**config.mk**
```make
export PLATFORM = ihp-sg13g2
export DESIGN_NAME = nrzi_framer
export DESIGN_NICKNAME = d
export VERILOG_FILES = /design/src/rtl/nrzi_framer.sv
export SDC_FILE = /design/constraint.sdc
export NUM_CORES = 1
export LEC_CHECK = 0
export ABC_AREA = 0
export BUFFER_PORTS_ARGS = -buffer_cell sg13g2_buf_2
export CORE_MARGIN = 20
export CORE_UTILIZATION = 46
export CTS_CLUSTER_SIZE = 4
export DETAILED_ROUTE_END_ITERATION = 12
export GPL_TIMING_DRIVEN = 0
export MAX_ROUTING_LAYER = Metal4
export PLACE_DENSITY = 0.75
export SLEW_MARGIN = 20
export SYNTH_ARGS = -nofsm -noshare
export SYNTH_HDL_FRONTEND = slang
export SYNTH_SLANG_ARGS = --single-unit
```
**constraint.sdc**
```tcl
create_clock -name refclk -period 2.3 [get_ports refclk]
set_input_delay 0.115 -clock refclk [delete_from_list [all_inputs] [get_ports refclk]]
set_output_delay 0.115 -clock refclk [all_outputs]
set_load 0.05 [all_outputs]
```
**src/rtl/nrzi_framer.sv**
```systemverilog
// nrzi_framer: hunts for a 16-bit sync word in a decoded NRZI bit stream, then
// assembles FRAME_BYTES bytes (LSB first) and reports frame boundaries.
// Optional build macro: NRZI_FRAMER_CRC_EN makes the final byte of each frame
// a CRC-8 (poly 0x07, init 0x00) checked against the preceding payload bits.
module nrzi_framer #(
   parameter logic [15:0] SYNC_WORD   = 16'hD391,
   parameter int unsigned FRAME_BYTES = 16
) (
   input  logic       refclk,
   input  logic       reset,
   input  logic       bit_stb,
   input  logic       bit_in,
   input  logic       loss,
   output logic [7:0] data,
   output logic       data_valid,
   output logic       frame_start,
   output logic       frame_end,
   output logic       frame_err,
   output logic       locked
);

   localparam int unsigned SHIFT_W    = 16;
   localparam int unsigned BYTE_W     = 8;
   localparam int unsigned BIT_CNT_W  = 3;
   localparam int unsigned BYTE_CNT_W = 8;
   localparam logic [BYTE_CNT_W-1:0] LAST_IDX = BYTE_CNT_W'(FRAME_BYTES - 1);

   typedef enum logic {HUNT, LOCKED} state_t;

   state_t                  state_q, state_d;
   logic                    stb_q;
   logic [SHIFT_W-1:0]      shift_q, shift_d;
   logic [BIT_CNT_W-1:0]    bit_cnt_q, bit_cnt_d;
   logic [BYTE_CNT_W-1:0]   byte_cnt_q, byte_cnt_d;
   logic [BYTE_W-1:0]       byte_q, byte_d;
   logic [BYTE_W-1:0]       data_d;
   logic                    data_valid_d, frame_start_d, frame_end_d, frame_err_d, locked_d;
   logic                    accept_c;
   logic [SHIFT_W-1:0]      shift_next_c;
   logic [BYTE_W-1:0]       byte_next_c;
`ifdef NRZI_FRAMER_CRC_EN
   logic [BYTE_W-1:0]       crc_q, crc_d;
   logic [BYTE_W-1:0]       crc_step_c;
`endif

   // Bit acceptance on the rising edge of the strobe, plus candidate shift values
   always_comb begin
      accept_c     = bit_stb & ~stb_q;
      shift_next_c = {shift_q[SHIFT_W-2:0], bit_in};
      byte_next_c  = {bit_in, byte_q[BYTE_W-1:1]};
`ifdef NRZI_FRAMER_CRC_EN
      crc_step_c   = {crc_q[BYTE_W-2:0], 1'b0} ^ ((crc_q[BYTE_W-1] ^ bit_in) ? 8'h07 : 8'h00);
`endif
   end

   // Next-state and output decode; loss always takes priority over a bit
   always_comb begin
      state_d       = state_q;
      shift_d       = shift_q;
      bit_cnt_d     = bit_cnt_q;
      byte_cnt_d    = byte_cnt_q;
      byte_d        = byte_q;
      data_d        = data;
      data_valid_d  = 1'b0;
      frame_start_d = 1'b0;
      frame_end_d   = 1'b0;
      frame_err_d   = 1'b0;
`ifdef NRZI_FRAMER_CRC_EN
      crc_d         = crc_q;
`endif
      case (state_q)
         HUNT: begin
            if (loss) begin
               shift_d = '0;
            end else if (accept_c) begin
               shift_d = shift_next_c;
               if (shift_next_c == SYNC_WORD) begin
                  state_d       = LOCKED;
                  frame_start_d = 1'b1;
                  shift_d       = '0;
                  bit_cnt_d     = '0;
                  byte_cnt_d    = '0;
`ifdef NRZI_FRAMER_CRC_EN
                  crc_d         = '0;
`endif
               end
            end
         end
         LOCKED: begin
            if (loss) begin
               state_d     = HUNT;
               frame_err_d = 1'b1;
               shift_d     = '0;
               bit_cnt_d   = '0;
               byte_cnt_d  = '0;
            end else if (accept_c) begin
               byte_d    = byte_next_c;
               bit_cnt_d = bit_cnt_q + BIT_CNT_W'(1);
`ifdef NRZI_FRAMER_CRC_EN
               if (byte_cnt_q != LAST_IDX) begin
                  crc_d = crc_step_c;
               end
`endif
               if (bit_cnt_q == BIT_CNT_W'(7)) begin
                  data_d       = byte_next_c;
                  data_valid_d = 1'b1;
                  byte_cnt_d   = byte_cnt_q + BYTE_CNT_W'(1);
                  if (byte_cnt_q == LAST_IDX) begin
                     state_d     = HUNT;
                     frame_end_d = 1'b1;
                     shift_d     = '0;
                     bit_cnt_d   = '0;
                     byte_cnt_d  = '0;
`ifdef NRZI_FRAMER_CRC_EN
                     frame_err_d = (byte_next_c != crc_q);
`endif
                  end
               end
            end
         end
         default: state_d = HUNT;
      endcase
      locked_d = (state_d == LOCKED);
   end

   // State and output registers with synchronous reset
   always_ff @(posedge refclk) begin
      if (reset) begin
         state_q     <= HUNT;
         stb_q       <= 1'b0;
         shift_q     <= '0;
         bit_cnt_q   <= '0;
         byte_cnt_q  <= '0;
         byte_q      <= '0;
         data        <= 8'h00;
         data_valid  <= 1'b0;
         frame_start <= 1'b0;
         frame_end   <= 1'b0;
         frame_err   <= 1'b0;
         locked      <= 1'b0;
`ifdef NRZI_FRAMER_CRC_EN
         crc_q       <= '0;
`endif
      end else begin
         state_q     <= state_d;
         stb_q       <= bit_stb;
         shift_q     <= shift_d;
         bit_cnt_q   <= bit_cnt_d;
         byte_cnt_q  <= byte_cnt_d;
         byte_q      <= byte_d;
         data        <= data_d;
         data_valid  <= data_valid_d;
         frame_start <= frame_start_d;
         frame_end   <= frame_end_d;
         frame_err   <= frame_err_d;
         locked      <= locked_d;
`ifdef NRZI_FRAMER_CRC_EN
         crc_q       <= crc_d;
`endif
      end
   end

endmodule
```
== Yosys cells after proc, flatten, opt, wreduce, memory -nomap -nowiden ==
Index checks and enable logic that the tools add are counted.
Storage, ports and cells
  register bits: 48
  output and inout bits: 13
  word-level logic and storage cells: 73
Operators by class
  reductions and logical operators: 9
  bitwise operators: 6
  $add $sub $neg: 2
  equality and inequality tests: 10
  mux-type cells: 35
Operators by type and width (number)
  $mux W15: 7
  $mux W8: 7
  $pmux W15 S2: 1
  $mux W3: 7
  $eq A16 B16 Y1 const B: 1
  $pmux W8 S2: 1
  $reduce_and A4 Y1: 3
  $mux W1: 10
  $ne A3 B2 Y1 const B: 3
  $add A8 B1 Y8 const B: 1
  $eq A8 B4 Y1 const B: 1
  $ne A2 B2 Y1 const B: 3
  $pmux W3 S2: 1
  $not A1 Y1: 5
  $reduce_and A5 Y1: 1
  $reduce_or A5 Y1: 1
  $reduce_or A2 Y1: 2
  $reduce_or A4 Y1: 1
  $add A3 B1 Y3 const B: 1
  $eq A3 B3 Y1 const B: 1
  $ne A3 B3 Y1 const B: 1
  $reduce_and A3 Y1: 1
  $pmux W1 S2: 1
  $and A1 B1 Y1: 1

== Depth between registers and ports, before layout ==
  word-level depth: 6
  mapped depth: 8

== Worst setup path before layout ==
Ideal clock, no wire load.
  path kind: register -> register
  start point: register state_q
  end point: register byte_cnt_q[6]
  cell stages (with the launch flop): 8
  clock period less this slack: 1.262 ns
  setup slack: 1.038 ns
  library setup time: 0.138 ns
  data required time: 2.162 ns
  arrival: 1.124 ns
  path through: dfrbpq_1 > buf_8 > nor2b_2 > nand2_2 > nor2_2 > buf_8 > nand2_1 > a221oi_1
Between the ends
  longest elaborated chain between the ends: 3
  elaborated cells on any way between the ends: 8
  classes of those cells: 5 x eq/ne; 1 x mux; 1 x bitwise; 1 x reduce/logical
Ends and longest elaborated chain
  from (decl): RTL line 30  | state_t state_q, state_d;
  from (signal assigned): RTL line 145  | state_q <= state_d;
  $not A1 Y1 (no line)
  $ne A2 B2 Y1 (no line)
  $reduce_and A5 Y1 (no line)
  to (signal assigned): RTL line 149  | byte_cnt_q <= byte_cnt_d;
  to (decl): RTL line 34  | logic [BYTE_CNT_W-1:0] byte_cnt_q, byte_cnt_d;
Several ways; a longest one is shown, not always the timed one.
A chain may end at the register's enable or synchronous reset.

== Final worst setup path ==
Ends and elaborated chain as after synthesis.

==> impl_metrics.json <==
{
  "rows": 24,
  "synth_common_cells": "51 x nand2_1, 47 x dfrbpq_1, 28 x a21oi_1",
  "metal2_usage_pct": 16.1,
  "area.growth.synth_to_final_pct": 17.4,
  "finalCritPeriodShare_pct": 77.2,
  "grt_usage_pct": 8.02,
  "synthTopCellsByArea": "dfrbpq_1 56%, nand2_1 9.0%, a21oi_1 6.2%, a221oi_1 2.8%, a21o_1 2.5%",
  "required_ns": 2.38,
  "htreeDepth": 3,
  "grt_first_pass_wirelength_um": 11600,
  "skew_ns": 0.0147,
  "die-width_um": 134,
  "ir_drop_mv": 1.89,
  "grt_pass1_vias": 1821,
  "grt_use_metal4_pct": 0,
  "synth_seq_cells": 47,
  "synth_ff_type": "dfrbpq_1",
  "synth.largest_area_cell": "dfrbpq_1",
  "grt_max_degree": 9,
  "drt_iter0_drc": 104,
  "busiest_layer": "Metal2",
  "crit_path_end_kind": "register",
  "die_h_um": 134,
  "drive_above_1_share_pct": 12.7,
  "finalSetupTns_ns": 0,
  "critPathLaunchType": "register",
  "synth_cells": 239,
  "layout.nets": 330,
  "status": "complete, no violations",
  "slew_headroom_pct": 88.2,
  "clk_latency_ns": 0.23,
  "grt_remaining_overflow": 0,
  "antenna_found_initial": 0,
  "ys_warn_count": 1,
  "postCtsHoldBufs": 0,
  "clockRootBuffer": "buf_4",
  "yosysMostFrequentCell": "nand2_1",
  "ioPinCount": 18,
  "wl_per_cell_um": 21.7,
  "final.min_clock_period_ns": 1.78,
  "drc_errors": 0,
  "leakage_uw": 0.250,
  "crit_fanout": 8,
  "antenna_cells": 0,
  "cts_tree": "done",
  "dpl.hpwl_um": 5370,
  "metal3_usage_pct": 7.94,
  "finalSetupViolCount": 0,
  "worstPathArrival_ns": 1.85,
  "tapCellCount": 0,
  "place_congestion": 0.564,
  "first_pass_iters": 5,
  "cts_setup_buffers": 0,
  "synth_cell_types": 29,
  "cts_buffers": 9,
  "clkSlewWorstSetupHoldPaths_ns": 0.05,
  "vias": 1807,
  "clockBufferDepth": 2,
  "hp-class": "in2reg",
  "hold_violations": 0,
  "syn_area_per_cell_um2": 17.1,
  "synth_top_area_share_pct": 56.2,
  "drtAntennaViolNets": 0,
  "io_buffers": 17,
  "drv_cap": 0,
  "drv_slew": 0,
  "finalWirelength_um": 7020,
  "synth_seq_area_share_pct": 56.2,
  "p_total_uw": 1470,
  "die_area_um2": 18000,
  "syn_area_um2": 4100,
  "powerDensity_nw_per_um2": 306,
  "drv_fanout": 0,
  "worstMarginPinSlew_ns": 0.296,
  "achievable-frequency_mhz": 563,
  "start_util_pct": 48.0,
  "rsz0062_at_grt": "false",
  "via_per_inst": 5.58,
  "ctsResizeCount": 0,
  "cts.sinks": 47,
  "path_class": "reg2reg",
  "coreArea_um2": 8530
}
## final cells by class
class	count	area, um2
inverter	16	87.1
multi-input combinational	164	1550
fill	472	3730
tie	47	341
clock inverter	1	5.44
clock buffer	9	131
sequential	47	2300
buffer	11	152
timing repair buffer	29	241
## through the flow
| step | hold WS [ns] | instance area (um2) | worst slack (ns) | cells | util (%) |
|---|---|---|---|---|---|
| floorplan | 0.172 | 4430 | 1.04 | 285 | - |
| global placement | 0.285 | 4580 | 1.02 | 302 | 53.7 |
| detailed placement | 0.292 | 4670 | 0.563 | 314 | 54.7 |
| CTS | 0.0543 | 4810 | 0.527 | 324 | 56.3 |
| global route | 0.0404 | 4810 | 0.384 | 324 | 56.3 |
| finish | 0.0695 | 4810 | 0.524 | 324 | 56.3 |
## where the power goes
| group | internal, uW | switching (uW) | total [uW] |
|---|---|---|---|
| registers | 1100 | 0.535 | 1100 |
| clock network | 145 | 176 | 321 |
| logic | 12.3 | 32.1 | 44.5 |
| total | 1260 | 208 | 1470 |
## final timing paths
| kind | from | end | slack (ns) | depth (start not counted) |
|---|---|---|---|---|
| setup reg to reg | state_q | byte_cnt_q[6] | 0.52 | 10 |
| setup / recovery | state_q | byte_cnt_q[6] | 0.52 | 10 |
| hold reg to reg | data[2] | data[2] | 0.30 | 2 |
| hold / removal | bit_stb | stb_q | 0.07 | 2 |
## critical path, cell delays in order, from the launching register on
cell	delay, ns
dfrbpq_1	0.21
buf_8	0.08
buf_1	0.15
nor2b_2	0.23
nand2_2	0.09
buf_1	0.18
nor2_2	0.15
buf_8	0.11
buf_1	0.18
nand2_1	0.09
a221oi_1	0.16
## placed cells by master, fill, tap and decap left out
| cell | instances |
|---|---|
| nand3_1 | 6 |
| nor2b_1 | 2 |
| buf_8 | 3 |
| nor2_2 | 5 |
| nor4_1 | 5 |
| buf_1 | 16 |
| nor3_1 | 6 |
| nand2b_1 | 4 |
| a221oi_1 | 8 |
| inv_1 | 17 |
| nand3b_1 | 1 |
| or3_1 | 1 |
| nor2b_2 | 1 |
| a21o_1 | 8 |
| and4_1 | 3 |
| and3_1 | 8 |
| or2_1 | 3 |
| buf_4 | 12 |
| nand2_2 | 1 |
| a21oi_1 | 28 |
| dfrbpq_1 | 47 |
| buf_2 | 18 |
| tiehi | 47 |
| nand2_1 | 51 |
| nand2b_2 | 1 |
| nor2_1 | 8 |
| a22oi_1 | 3 |
| o21ai_1 | 8 |
| nand4_1 | 3 |
## per-layer routing
metal,part of all wire [%],routed length (um)
Metal2,57,3990
Metal3,39,2770
Metal4,3.8,264
Metal5,0,0
## flip-flops by register name, summed over array words and instances, names as in the netlist
name,cells
stb_q,1
bit_cnt_q,3
shift_q,15
data_valid,1
data,8
state_q,1
frame_end,1
frame_start,1
byte_cnt_q,8
byte_q,7
frame_err,1
## logic make-up (layout without fill, tap and decap cells)
group,count (synthesis),in the layout,share of synthesized area [%]
other,1,47,0.177
AO/OA/AOI/OAI,55,55,14.1
AND/OR/NAND/NOR,109,109,23.7
flip-flops,47,47,56.2
buffers and inverters,27,66,5.85
(Power assumes the default switching activity.)
